Note: the PDK is modified. The flow below ran on ASAP7 with modified .lib files, in which the cells' delays, pin capacitances and power were randomly rescaled. The results are therefore not those of the original ASAP7. The other PDK files (.lef, .gds, wire RC) are unchanged.

### src/rtl/sum_stream.sv
// sum_stream: handshaked WIDTH-bit adder with pairwise and accumulate modes.
// One registered output stage. Overflow wraps or saturates and sets ovf.
//
// Ports:
//   clk       rising-edge clock
//   aresetn   asynchronous active-low reset
//   mode      0 = pairwise, 1 = accumulate (sampled on the first beat of a group)
//   in_valid  / in_ready   input beat handshake (operands a, b)
//   out_valid / out_ready  result handshake (c, ovf)
//   c         result
//   ovf       overflow occurred while forming c
module sum_stream #(
  parameter int WIDTH   = 8,
  parameter int ACC_LEN = 4,
  parameter int SAT     = 0
) (
  input  logic             clk,
  input  logic             aresetn,
  input  logic             mode,
  input  logic             in_valid,
  output logic             in_ready,
  input  logic [WIDTH-1:0] a,
  input  logic [WIDTH-1:0] b,
  output logic             out_valid,
  input  logic             out_ready,
  output logic [WIDTH-1:0] c,
  output logic             ovf
);

  localparam int CW =
    (ACC_LEN > 2) ? $clog2(ACC_LEN) : 1;
  localparam logic [CW-1:0] LAST =
    CW'(ACC_LEN - 1);
  localparam bit CLAMP = (SAT != 0);

  typedef enum logic {
    IDLE,
    ACC
  } state_t;

  state_t           state_q;
  state_t           state_d;
  logic [WIDTH-1:0] acc_q;
  logic [WIDTH-1:0] acc_d;
  logic [CW-1:0]    cnt_q;
  logic [CW-1:0]    cnt_d;
  logic             ovfa_q;
  logic             ovfa_d;

  logic             vld_d;
  logic [WIDTH-1:0] c_d;
  logic             ovf_d;

  logic             fire;
  logic             last;
  logic [WIDTH:0]   s1;
  logic [WIDTH+1:0] s2;
  logic             o1;
  logic             o2;
  logic [WIDTH-1:0] f1;
  logic [WIDTH-1:0] f2;

  assign in_ready = !out_valid || out_ready;
  assign fire     = in_valid && in_ready;

  // Pairwise / first-beat sum and the
  // running-accumulator sum.
  assign s1 = {1'b0, a} + {1'b0, b};
  assign s2 = {2'b00, acc_q}
            + {2'b00, a}
            + {2'b00, b};

  assign o1 = s1[WIDTH];
  assign o2 = |s2[WIDTH+1:WIDTH];

  // A saturated acc sits at all-ones, so any
  // later add also clamps and it stays there.
  assign f1 = (CLAMP && o1) ? '1
            : s1[WIDTH-1:0];
  assign f2 = (CLAMP && o2) ? '1
            : s2[WIDTH-1:0];

  assign last = (cnt_q == LAST);

  always_comb begin
    state_d = state_q;
    acc_d   = acc_q;
    cnt_d   = cnt_q;
    ovfa_d  = ovfa_q;
    vld_d   = out_valid && !out_ready;
    c_d     = c;
    ovf_d   = ovf;
    if (fire) begin
      unique case (1'b1)
        (state_q == IDLE && !mode): begin
          vld_d = 1'b1;
          c_d   = f1;
          ovf_d = o1;
        end
        (state_q == IDLE && mode): begin
          state_d = ACC;
          acc_d   = f1;
          cnt_d   = CW'(1);
          ovfa_d  = o1;
        end
        (state_q == ACC && last): begin
          vld_d   = 1'b1;
          c_d     = f2;
          ovf_d   = ovfa_q | o2;
          state_d = IDLE;
          acc_d   = '0;
          cnt_d   = '0;
          ovfa_d  = 1'b0;
        end
        default: begin
          acc_d  = f2;
          cnt_d  = cnt_q + 1'b1;
          ovfa_d = ovfa_q | o2;
        end
      endcase
    end
  end

  always_ff @(posedge clk or negedge aresetn) begin
    if (!aresetn) begin
      state_q <= IDLE;
      acc_q   <= '0;
      cnt_q   <= '0;
      ovfa_q  <= 1'b0;
    end else begin
      state_q <= state_d;
      acc_q   <= acc_d;
      cnt_q   <= cnt_d;
      ovfa_q  <= ovfa_d;
    end
  end

  always_ff @(posedge clk or negedge aresetn) begin
    if (!aresetn) begin
      out_valid <= 1'b0;
      c         <= '0;
      ovf       <= 1'b0;
    end else begin
      out_valid <= vld_d;
      c         <= c_d;
      ovf       <= ovf_d;
    end
  end

endmodule

### config.mk
export PLATFORM = asap7
export DESIGN_NAME = sum_stream
export DESIGN_NICKNAME = d
export VERILOG_FILES = /design/src/rtl/sum_stream.sv
export SDC_FILE = /design/constraint.sdc
export NUM_CORES = 1
export LEC_CHECK = 0
export BC_NLDM_LIB_FILES = /design/modified/asap7sc7p5t_AO_RVT_FF_nldm_211120.lib /design/modified/asap7sc7p5t_INVBUF_RVT_FF_nldm_220122.lib /design/modified/asap7sc7p5t_OA_RVT_FF_nldm_211120.lib /design/modified/asap7sc7p5t_SIMPLE_RVT_FF_nldm_211120.lib /design/modified/asap7sc7p5t_SEQ_RVT_FF_nldm_220123.lib
export BUFFER_PORTS_ARGS = -buffer_cell BUFx2_ASAP7_75t_R
export CAP_MARGIN = 0
export CORE_MARGIN = 1
export CORE_UTILIZATION = 53
export CORNER = BC
export CTS_CLUSTER_SIZE = 40
export DETAILED_ROUTE_END_ITERATION = 10
export GPL_ROUTABILITY_DRIVEN = 0
export PLACE_DENSITY = 0.79
export SYNTH_ARGS = -nofsm -noshare
export SYNTH_HDL_FRONTEND = slang
export SYNTH_SLANG_ARGS = --single-unit
### constraint.sdc
# times in ps, capacitances in fF
create_clock -name clk -period 405 [get_ports clk]
set_input_delay 81 -clock clk [delete_from_list [all_inputs] [get_ports clk]]
set_output_delay 81 -clock clk [all_outputs]
set_load 0.5 [all_outputs]
### asap7_excerpts/config.mk
# Some lines of asap7/config.mk
# A value set with ?= is a default, which the design's own settings replace.
export DONT_USE_CELLS          = *x1p*_ASAP7* *xp*_ASAP7*
export DONT_USE_CELLS          += SDF* ICG*
export IO_PLACER_H             ?= M4
export IO_PLACER_V             ?= M5
export MIN_ROUTING_LAYER       ?= M2
export MIN_CLK_ROUTING_LAYER   ?= M4
export MAX_ROUTING_LAYER       ?= M7
### asap7_excerpts/tech.lef
# Some lines of asap7/lef/asap7_tech_1x_201209.lef
LAYER M1
  TYPE ROUTING ;
  DIRECTION VERTICAL ;
  PITCH 0.036 ;
  WIDTH 0.018 ;
END M1
LAYER M2
  TYPE ROUTING ;
  DIRECTION HORIZONTAL ;
  WIDTH 0.018 ;
  PITCH 0.045 0.036 ;
END M2
LAYER M3
  TYPE ROUTING ;
  DIRECTION VERTICAL ;
  PITCH 0.036 ;
  WIDTH 0.018 ;
END M3
LAYER M4
  TYPE ROUTING ;
  DIRECTION HORIZONTAL ;
  PITCH 0.048 ;
  WIDTH 0.024 ;
END M4
LAYER M5
  TYPE ROUTING ;
  DIRECTION VERTICAL ;
  PITCH 0.048 ;
  WIDTH 0.024 ;
END M5
LAYER M6
  TYPE ROUTING ;
  DIRECTION HORIZONTAL ;
  PITCH 0.064 ;
  WIDTH 0.032 ;
END M6
LAYER M7
  TYPE ROUTING ;
  DIRECTION VERTICAL ;
  PITCH 0.064 ;
  WIDTH 0.032 ;
  TYPE ROUTING ;
  DIRECTION VERTICAL ;
END M7
# Some lines of asap7/lef/asap7sc7p5t_28_R_1x_220121a.lef
SITE asap7sc7p5t
  CLASS CORE ;
  SIZE 0.054 BY 0.270 ;
END asap7sc7p5t
### asap7_excerpts/setRC.tcl
# Some lines of asap7/setRC.tcl
# Resistance in kohm and capacitance in fF, per um of wire. Final timing uses extracted values instead.
set_layer_rc -layer M2 -resistance 4.62311E-02 -capacitance 1.84542E-01
set_layer_rc -layer M3 -resistance 3.63251E-02 -capacitance 1.53955E-01
set_layer_rc -layer M4 -resistance 2.03083E-02 -capacitance 1.89434E-01
set_layer_rc -layer M5 -resistance 1.93005E-02 -capacitance 1.71593E-01
set_layer_rc -layer M6 -resistance 1.18619E-02 -capacitance 1.76146E-01
set_layer_rc -layer M7 -resistance 1.25311E-02 -capacitance 1.47030E-01
set_wire_rc -signal -resistance 3.23151E-02 -capacitance 1.73323E-01
set_wire_rc -clock -resistance 5.13971E-02 -capacitance 1.44549E-01
### asap7_excerpts/modified/cells.lib
/* modified .lib (not the original values) */
/* An excerpt, not the whole library; the values are the modified ones that the flow read. Cells:
   for some kinds of gate, the type with the most total area after synthesis. Some cells of the
   worst setup path after synthesis are included. Delay tables are given for some arcs of that path,
   cut to the rows and columns near its slews and loads. Of an arc's conditions, only those that set
   its delay on the path are kept. Further tables are examples, with their first few index points
   only. All files have the units and conditions of the first. Other cells, attributes and tables
   are omitted. */
/* /design/modified/asap7sc7p5t_AO_RVT_FF_nldm_211120.lib (modified) */
library (asap7sc7p5t_AO_RVT_FF_nldm_211120) {
  delay_model : table_lookup;
  capacitive_load_unit (1,ff);
  leakage_power_unit : "1pW";
  time_unit : "1ps";
  voltage_unit : "1V";
  nom_voltage : 0.77;
  lu_table_template (delay_template_7x7_x1) {
    variable_1 : input_net_transition;
    variable_2 : total_output_net_capacitance;
  }
  cell (AO21x1_ASAP7_75t_R) {
    area : 0.08748;
    pin (Y) {
      direction : output;
      function : "(A1 * A2) + (B)";
      max_capacitance : 46.08;
      timing () {
        related_pin : "B";
        timing_sense : positive_unate;
        timing_type : combinational;
        when : "(!A1 * A2)";
        cell_rise (delay_template_7x7_x1) {
          index_1 ("5, 10, 20");
          index_2 ("0.72, 1.44");
          values ( \
            "8.68812, 10.4813", \
            "9.93871, 11.7083", \
            "11.7208, 13.5269" \
          );
        }
      }
    }
    pin (A1) {
      direction : input;
      capacitance : 0.620008;
    }
    pin (A2) {
      direction : input;
      capacitance : 0.634173;
    }
    pin (B) {
      direction : input;
      capacitance : 0.634463;
    }
  }
  cell (AOI21x1_ASAP7_75t_R) {
    area : 0.11664;
    leakage_power () {
      value : 160.777;
    }
    pin (Y) {
      direction : output;
      function : "(!A1 * !B) + (!A2 * !B)";
      max_capacitance : 23.04;
    }
    pin (A1) {
      direction : input;
      capacitance : 1.23979;
    }
    pin (A2) {
      direction : input;
      capacitance : 1.08977;
    }
    pin (B) {
      direction : input;
      capacitance : 1.24162;
    }
  }
}
/* /design/modified/asap7sc7p5t_INVBUF_RVT_FF_nldm_220122.lib (modified) */
library (asap7sc7p5t_INVBUF_RVT_FF_nldm_211120) {
  lu_table_template (delay_template_7x7_x1) {
    variable_1 : input_net_transition;
    variable_2 : total_output_net_capacitance;
  }
  power_lut_template (power_template_7x7_x1) {
    variable_1 : input_transition_time;
    variable_2 : total_output_net_capacitance;
  }
  cell (BUFx6f_ASAP7_75t_R) {
    area : 0.1458;
    leakage_power () {
      value : 662.762;
    }
    pin (Y) {
      direction : output;
      function : "A";
      max_capacitance : 184.32;
      timing () {
        related_pin : "A";
        timing_sense : positive_unate;
        timing_type : combinational;
        cell_rise (delay_template_7x7_x1) {
          index_1 ("5, 10, 20");
          index_2 ("2.88, 5.76, 11.52");
          values ( \
            "15.2043, 17.5145, 21.5095", \
            "17.3471, 19.6456, 23.6059", \
            "20.7949, 23.1201, 27.0976" \
          );
        }
      }
    }
    pin (A) {
      direction : input;
      capacitance : 1.11985;
    }
  }
  cell (INVx1_ASAP7_75t_R) {
    area : 0.04374;
    leakage_power () {
      value : 48.272;
    }
    pin (Y) {
      direction : output;
      function : "!A";
      max_capacitance : 46.08;
      timing () {
        related_pin : "A";
        timing_sense : negative_unate;
        timing_type : combinational;
        cell_fall (delay_template_7x7_x1) {
          index_1 ("20, 40, 80");
          index_2 ("0.72, 1.44, 2.88, 5.76");
          values ( \
            "6.3996, 8.73777, 12.3487, 18.2743", \
            "8.04188, 11.1944, 16.0771, 23.4349", \
            "9.98125, 14.2115, 20.6581, 30.6391" \
          );
        }
      }
      internal_power () {
        related_pin : "A";
        rise_power (power_template_7x7_x1) {
          index_1 ("5, 10");
          index_2 ("0.72, 1.44");
          values ( \
            "0.167042, 0.172038", \
            "0.160833, 0.163839" \
          );
        }
      }
    }
    pin (A) {
      direction : input;
      capacitance : 0.629019;
    }
  }
}
/* /design/modified/asap7sc7p5t_OA_RVT_FF_nldm_211120.lib (modified) */
library (asap7sc7p5t_OA_RVT_FF_nldm_211120) {
  lu_table_template (delay_template_7x7_x1) {
    variable_1 : input_net_transition;
    variable_2 : total_output_net_capacitance;
  }
  cell (OA211x2_ASAP7_75t_R) {
    area : 0.11664;
    leakage_power () {
      value : 272.478;
    }
    pin (Y) {
      direction : output;
      function : "(A1 * B * C) + (A2 * B * C)";
      max_capacitance : 92.16;
    }
    pin (A1) {
      direction : input;
      capacitance : 0.384228;
    }
    pin (A2) {
      direction : input;
      capacitance : 0.404997;
    }
    pin (B) {
      direction : input;
      capacitance : 0.310282;
    }
    pin (C) {
      direction : input;
      capacitance : 0.317555;
    }
  }
  cell (OAI21x1_ASAP7_75t_R) {
    area : 0.11664;
    pin (Y) {
      direction : output;
      function : "(!A1 * !A2) + (!B)";
      max_capacitance : 46.08;
      timing () {
        related_pin : "B";
        timing_sense : negative_unate;
        timing_type : combinational;
        when : "(!A1 * A2)";
        cell_rise (delay_template_7x7_x1) {
          index_1 ("10, 20");
          index_2 ("0.72, 1.44");
          values ( \
            "4.7894, 5.87432", \
            "6.23264, 7.70833" \
          );
        }
      }
    }
    pin (A1) {
      direction : input;
      capacitance : 0.879839;
    }
    pin (A2) {
      direction : input;
      capacitance : 0.766033;
    }
    pin (B) {
      direction : input;
      capacitance : 0.979012;
    }
  }
}
/* /design/modified/asap7sc7p5t_SIMPLE_RVT_FF_nldm_211120.lib (modified) */
library (asap7sc7p5t_SIMPLE_RVT_FF_nldm_250407) {
  lu_table_template (delay_template_7x7) {
    variable_1 : input_net_transition;
    variable_2 : total_output_net_capacitance;
  }
  power_lut_template (power_template_7x7) {
    variable_1 : input_transition_time;
    variable_2 : total_output_net_capacitance;
  }
  cell (AND2x4_ASAP7_75t_R) {
    area : 0.1458;
    pin (Y) {
      direction : output;
      function : "(A * B)";
      max_capacitance : 184.32;
      timing () {
        related_pin : "A";
        timing_sense : positive_unate;
        timing_type : combinational;
        cell_fall (delay_template_7x7) {
          index_1 ("5, 10");
          index_2 ("2.88, 5.76");
          values ( \
            "16.6981, 19.3085", \
            "18.6854, 21.2963" \
          );
        }
      }
    }
    pin (A) {
      direction : input;
      capacitance : 0.913915;
    }
    pin (B) {
      direction : input;
      capacitance : 0.880713;
    }
  }
  cell (AND3x1_ASAP7_75t_R) {
    area : 0.08748;
    cell_leakage_power : 106.396;
    leakage_power () {
      value : 106.396;
    }
    pin (Y) {
      direction : output;
      function : "(A * B * C)";
      max_capacitance : 46.08;
    }
    pin (A) {
      direction : input;
      capacitance : 0.529191;
    }
    pin (B) {
      direction : input;
      capacitance : 0.496082;
    }
    pin (C) {
      direction : input;
      capacitance : 0.522788;
    }
  }
  cell (FAx1_ASAP7_75t_R) {
    area : 0.20412;
    cell_leakage_power : 343.215;
    leakage_power () {
      value : 343.215;
    }
    pin (CON) {
      direction : output;
      function : "(!A * !B) + (!A * !CI) + (!B * !CI)";
      max_capacitance : 46.08;
      internal_power () {
        related_pin : "CI";
        rise_power (power_template_7x7) {
          index_1 ("5, 10");
          index_2 ("0.72, 1.44");
          values ( \
            "0.6089, 0.613093", \
            "0.599939, 0.606515" \
          );
        }
      }
    }
    pin (SN) {
      direction : output;
      function : "(A * B * !CI) + (A * !B * CI) + (!A * B * CI) + (!A * !B * !CI)";
      max_capacitance : 46.08;
      timing () {
        related_pin : "CON";
        timing_sense : negative_unate;
        timing_type : combinational_fall;
        when : "(A * B * !CI)";
        cell_fall (delay_template_7x7) {
          index_1 ("40, 80");
          index_2 ("0.72, 1.44");
          values ( \
            "18.945, 24.433", \
            "23.5889, 30.8709" \
          );
        }
      }
    }
    pin (A) {
      direction : input;
      capacitance : 2.10458;
    }
    pin (B) {
      direction : input;
      capacitance : 2.30924;
    }
    pin (CI) {
      direction : input;
      capacitance : 1.70083;
    }
  }
  cell (NAND2x1_ASAP7_75t_R) {
    area : 0.08748;
    cell_leakage_power : 146.776;
    leakage_power () {
      value : 146.776;
    }
    pin (Y) {
      direction : output;
      function : "(!A) + (!B)";
      max_capacitance : 46.08;
      timing () {
        related_pin : "A";
        timing_sense : negative_unate;
        timing_type : combinational;
        cell_rise (delay_template_7x7) {
          index_1 ("5, 10, 20");
          index_2 ("0.72, 1.44");
          values ( \
            "8.14269, 10.2451", \
            "9.86368, 11.9786", \
            "12.909, 15.4254" \
          );
        }
      }
    }
    pin (A) {
      direction : input;
      capacitance : 0.852394;
    }
    pin (B) {
      direction : input;
      capacitance : 0.853634;
    }
  }
  cell (NOR2x1_ASAP7_75t_R) {
    area : 0.08748;
    cell_leakage_power : 81.6538;
    leakage_power () {
      value : 81.6538;
    }
    pin (Y) {
      direction : output;
      function : "(!A * !B)";
      max_capacitance : 46.08;
      timing () {
        related_pin : "A";
        timing_sense : negative_unate;
        timing_type : combinational;
        cell_rise (delay_template_7x7) {
          index_1 ("5, 10, 20");
          index_2 ("0.72, 1.44, 2.88");
          values ( \
            "7.48223, 9.5654, 13.6398", \
            "8.8262, 10.9759, 15.0707", \
            "10.5577, 13.1207, 17.6706" \
          );
        }
      }
    }
    pin (A) {
      direction : input;
      capacitance : 1.12212;
    }
    pin (B) {
      direction : input;
      capacitance : 1.13732;
    }
  }
  cell (OR3x1_ASAP7_75t_R) {
    area : 0.08748;
    cell_leakage_power : 181.289;
    leakage_power () {
      value : 181.289;
    }
    pin (Y) {
      direction : output;
      function : "(A) + (B) + (C)";
      max_capacitance : 46.08;
    }
    pin (A) {
      direction : input;
      capacitance : 0.47066;
    }
    pin (B) {
      direction : input;
      capacitance : 0.441495;
    }
    pin (C) {
      direction : input;
      capacitance : 0.465313;
    }
  }
  cell (OR3x2_ASAP7_75t_R) {
    area : 0.10206;
    pin (Y) {
      direction : output;
      function : "(A) + (B) + (C)";
      max_capacitance : 92.16;
      timing () {
        related_pin : "A";
        timing_sense : positive_unate;
        timing_type : combinational;
        cell_fall (delay_template_7x7) {
          index_1 ("20, 40");
          index_2 ("1.44, 2.88");
          values ( \
            "33.5085, 37.1401", \
            "40.3569, 44.0575" \
          );
        }
      }
    }
    pin (A) {
      direction : input;
      capacitance : 0.471291;
    }
    pin (B) {
      direction : input;
      capacitance : 0.441456;
    }
    pin (C) {
      direction : input;
      capacitance : 0.463254;
    }
  }
  cell (TIEHIx1_ASAP7_75t_R) {
    area : 0.04374;
    cell_leakage_power : 2.00644;
    leakage_power () {
      value : 2.00644;
    }
    pin (H) {
      direction : output;
      function : "1";
    }
  }
  cell (XNOR2x2_ASAP7_75t_R) {
    area : 0.16038;
    cell_leakage_power : 297.924;
    leakage_power () {
      value : 297.924;
    }
    pin (Y) {
      direction : output;
      function : "(A * B) + (!A * !B)";
      max_capacitance : 92.16;
      timing () {
        related_pin : "A";
        timing_sense : non_unate;
        timing_type : combinational;
        cell_rise (delay_template_7x7) {
          index_1 ("5, 10");
          index_2 ("1.44, 2.88");
          values ( \
            "17.2103, 19.0922", \
            "18.1693, 20.0557" \
          );
        }
      }
    }
    pin (A) {
      direction : input;
      capacitance : 1.14717;
    }
    pin (B) {
      direction : input;
      capacitance : 1.0752;
    }
  }
}
/* /design/modified/asap7sc7p5t_SEQ_RVT_FF_nldm_220123.lib (modified) */
library (asap7sc7p5t_SEQ_RVT_FF_nldm_220123) {
  lu_table_template (delay_template_7x7) {
    variable_1 : input_net_transition;
    variable_2 : total_output_net_capacitance;
  }
  power_lut_template (passive_power_template_7x1) {
    variable_1 : input_transition_time;
  }
  cell (DFFASRHQNx1_ASAP7_75t_R) {
    area : 0.37908;
    leakage_power () {
      value : 333.674;
    }
    pin (QN) {
      direction : output;
      function : "IQN";
      max_capacitance : 46.08;
      timing () {
        related_pin : "CLK";
        timing_sense : non_unate;
        timing_type : rising_edge;
        cell_rise (delay_template_7x7) {
          index_1 ("5, 10, 20");
          index_2 ("0.72, 1.44");
          values ( \
            "50.9826, 55.8566", \
            "53.0734, 57.9614", \
            "56.8102, 61.6987" \
          );
        }
      }
    }
    pin (CLK) {
      direction : input;
      capacitance : 0.452837;
      internal_power () {
        when : "(!D * !RESETN * !SETN * !QN)";
        rise_power (passive_power_template_7x1) {
          index_1 ("5, 10, 20");
          values ( \
            "0.485025, 0.478007, 0.471209" \
          );
        }
      }
    }
    pin (D) {
      direction : input;
      capacitance : 0.561086;
    }
    pin (RESETN) {
      direction : input;
      capacitance : 0.722618;
    }
    pin (SETN) {
      direction : input;
      capacitance : 1.04801;
    }
    ff (IQN,IQNN) {
      clear : "!SETN";
      clocked_on : "CLK";
      next_state : "!D";
      preset : "!RESETN";
    }
  }
}
# results with the modified .lib
=== Use of the excerpt's cells after synthesis ===
{| class="wikitable"
|+ Instances and area
! cell type !! number !! total area (sq um)
|-
| DFFASRHQNx1 || 22 || 8.340
|-
| FAx1 || 14 || 2.858
|-
| INVx1 || 51 || 2.231
|-
| XNOR2x2 || 12 || 1.925
|-
| NAND2x1 || 16 || 1.400
|-
| AOI21x1 || 9 || 1.050
|-
| OA211x2 || 9 || 1.050
|-
| AO21x1 || 10 || 0.875
|-
| AND3x1 || 8 || 0.700
|-
| BUFx6f || 4 || 0.583
|-
| OR3x1 || 6 || 0.525
|-
| AND2x4 || 2 || 0.292
|-
| NOR2x1 || 3 || 0.262
|-
| OR3x2 || 2 || 0.204
|-
| OAI21x1 || 1 || 0.117
|-
| TIEHIx1 || 1 || 0.044
|-
| types not in the excerpt (24) || 60 || 7.348
|-
| all cells || 230 || 29.802
|}

=== Slew, load and delay along the worst setup path after synthesis ===
Ideal clock, no wire load.

* Kind: input -> register
* Input arrival: 81.0 ps

{| class="wikitable"
|+ Arc by arc
! cell type !! arc !! edge in and out !! slew at the input (ps) !! output load (fF) !! cell delay (ps)
|-
| AND2x4 || A to Y || fall to fall || 0.0 || 1.74 || 13.7
|-
| MAJx2 || C to Y || fall to fall || 6.7 || 1.11 || 26.5
|-
| MAJx2 || C to Y || fall to fall || 10.9 || 1.74 || 29.6
|-
| MAJx2 || C to Y || fall to fall || 13.1 || 1.11 || 28.8
|-
| MAJx2 || C to Y || fall to fall || 10.9 || 1.70 || 29.5
|-
| FAx1 || CI to CON || fall to rise || 12.9 || 0.63 || 21.0
|-
| INVx1 || A to Y || rise to fall || 34.1 || 1.70 || 11.3
|-
| FAx1 || CI to CON || fall to rise || 13.9 || 0.63 || 21.4
|-
| INVx1 || A to Y || rise to fall || 34.3 || 1.70 || 11.3
|-
| FAx1 || CI to CON || fall to rise || 13.9 || 1.52 || 28.0
|-
| FAx1 || CON to SN || rise to fall || 45.8 || 1.00 || 21.8
|-
| OR3x2 || A to Y || fall to fall || 31.6 || 0.98 || 36.3
|-
| OAI21x1 || B to Y || fall to rise || 11.6 || 0.63 || 4.9
|-
| AO21x1 || B to Y || rise to rise || 13.3 || 0.56 || 10.1
|}

* Arrival time: 375.1 ps
* Data required time: 384.8 ps
* Slack: 9.7 ps

# results with the modified .lib
==> qor.yml <==
outcome:
  status: "finished, final reports clean"
sta:
  tns_ps: 0
  maxSlewViolCount: 0
  hold_violations: 0
  rsz0062_at_grt: "no"
  max_freq_ghz: 2.636
  worstMarginPinSlew_ps: 130.6
  period_needed_ps: 379.3
  finClkSkew_ps: 3.231
  relSlewSlack: 0.5918
  fin_crit_sh: 0.9365
  final-setup-viol-count: 0
floorplan:
  chipWidth_um: 9.498
  ios: 32
  row_count: 27
  dieArea_um2: 90.21
  die_h_um: 9.498
  core_area_um2: 54.33
  start_util: 0.5486
synth:
  ys_ff_latch: 22
  ys_types: 40
  ys.flop_type: "DFFASRHQNx1"
  ys_seq_area_frac: 0.2798
  async_flop_share: 1.000
  synth.cell_area_um2: 29.80
  postSynthAreaPerCell_um2: 0.1296
  ys_warn_count: 1
  netlist_instances: 230
final_layout:
  seq_area_um2: 8.340
  num_antenna_cells: 0
  drive_gt1_frac: 0.3803
  final_common_cell: "INVx1"
  final_core_utilization: 0.6347
  n_fill_cell: 308
  final_cell_mix: "INVx1, BUFx2, DFFASRHQNx1, TIEHIx1, NAND2x1"
  final_nets: 320
  area_delta_synth_final_pct: 15.70
  multiInputGateArea_um2: 18.43
worst_setup_path:
  end_kind: "register"
  start_kind: "input pin"
  critPathArrivalTime_ps: 411
  worst-path-buf-inv: 3
  path_cells: "BUFx2 -> AND2x4 -> MAJx2 -> MAJx2 -> MAJx2 -> MAJx2 -> FAx1 -> INVx1 -> FAx1 -> INVx1 -> FAx1 -> OR3x2 -> OAI21x1 -> AO21x1"
  cp_max_fo: 2
  crit_family: "adder cells"
  path_class: "input pin to register"
  required_ps: 437
  worst_path_most_repeated_cell: "MAJx2"
  cp_slowest_cell: "FAx1"
  max_stage_delay_ps: 54
clock_tree:
  htreeDepth: 1
  cts_tree: "done"
  post_cts_resize_count: 0
  cts_buffers: 3
  root_buffer: "BUFx2"
  ctsHoldBuffers: 0
  clk_pin_slew_ps: 35
  clk_latency_ps: 47
  clk_path_buf_depth: 2
  cts_setup_buffers: 0
  cts_sinks: 22
placed_design:
  dp_hpwl_um: 459.7
  io_buffers: 31
routing:
  vias: 2161
  firstDrtPassIters: 3
  routed-wl-m4_um: 59
  finalWirelength_um: 542
  routedWlPerCell_um: 1.604
  wl_m2_um: 195
  drtIter0Drc: 26
  wl_m3_um: 265
  vias_per_cell: 6.393
  drc_errors: 0
  ant_nets: 0
power:
  vdd_drop_max_mv: 5.668
  finalPower_mw: 1.008
  power.density_nw_per_um2: 29250
  p_int_mw: 0.7088
  swShare: 0.2971
  combPwrFrac: 0.711
  power.net_switching_mw: 0.2996
  leakagePower_nw: 40.62
  p_clk_frac: 0.052
  seqPwrFrac: 0.237
flow_run:
  drv_cap: 0
worst_hold_path:
  hold_path.class: "input pin to asynchronous set/reset pin"
grt:
  grt_pass1_wl_um: 897
  grt_pass1_vias: 2065
  grt_overflow: 0
  track_usage: 0.07734
  grt_max_degree: 23
## flip-flops by register name, indices dropped and copies added (netlist names)
signal	count
acc_q	8
c	8
cnt_q	2
out_valid	1
ovf	1
ovfa_q	1
state_q	1
## per-layer routing
layer | vias to the layer above | track usage | share of wire
M3 | 134 | 0.1600 | 0.49
M7 | - | 0 | 0
M2 | 1196 | 0.1735 | 0.36
M1 | 813 | - | -
M6 | 0 | 0 | 0
M5 | 0 | 0.02591 | 0.039
M4 | 18 | 0.01516 | 0.11
## final cells by class
type                            count  area share
Sequential cell                    22      0.2419
Inverter                           51     0.06469
Tap cell                           54     0.04567
Multi-Input combinational cell    150      0.5345
Tie cell                           22     0.02791
Timing Repair Buffer               35     0.07569
Clock buffer                        4    0.009725
## per-stage QoR
step,worst slack [ps],hold WS [ps],std cells,area (µm²)
2_1_floorplan,9.745,47.88,251,30.72
3_3_place_gp,-21.19,49.44,334,34.15
3_5_place_dp,-26.10,49.68,334,34.15
4_1_cts,26.45,33.82,338,34.48
5_1_grt,15.66,31.79,338,34.48
6_report,25.70,31.78,338,34.48
## power by group through the flow
stage / logic, mW / registers [mW] / clock network, mW
after floorplan: 0.656 / 0.239 / 0
after global placement: 0.712 / 0.242 / 0
after detailed placement: 0.718 / 0.242 / 0
after CTS: 0.719 / 0.239 / 0.0531
after global routing: 0.744 / 0.241 / 0.0552
final: 0.717 / 0.239 / 0.0529
## cell usage after synthesis, drive strengths merged (5+ instances only)
library cell	count	area [µm²]
AND2	8	0.8165
AND3	9	0.8019
AO21	11	0.9769
AO221	5	0.7582
AOI21	9	1.050
BUF	6	0.7582
DFFASRHQN	22	8.340
FA	14	2.858
INV	51	2.231
MAJ	8	1.050
NAND2	17	1.545
OA21	10	1.021
OA211	9	1.050
OR2	5	0.4666
OR3	10	0.9914
XNOR2	12	1.925
## logic make-up after synthesis
logic type	count (synthesis)	synth area share
xor gates and xnor gates	16	0.08611
adders and majority gates	22	0.1311
DFF	22	0.2798
AOI/OAI and AO/OA	55	0.2177
buffers and inverters	57	0.1003
and+or+nand+nor	57	0.1835
other	1	0.001468
## final timing paths
check / startpoint / endpoint / slack, ps / cells after the start
setup / recovery: a[0] / acc_q[7] / 26 / 14
hold / removal: aresetn / acc_q[0] / 32 / 1
setup reg to reg: acc_q[2] / c[7] / 34 / 9
hold reg to reg: c[3] / c[3] / 52 / 1
max in group asynchronous: aresetn / c[7] / 348 / 1
min in group clk: c[3] / c[3] / 52 / 1
(Power assumes the default switching activity.)
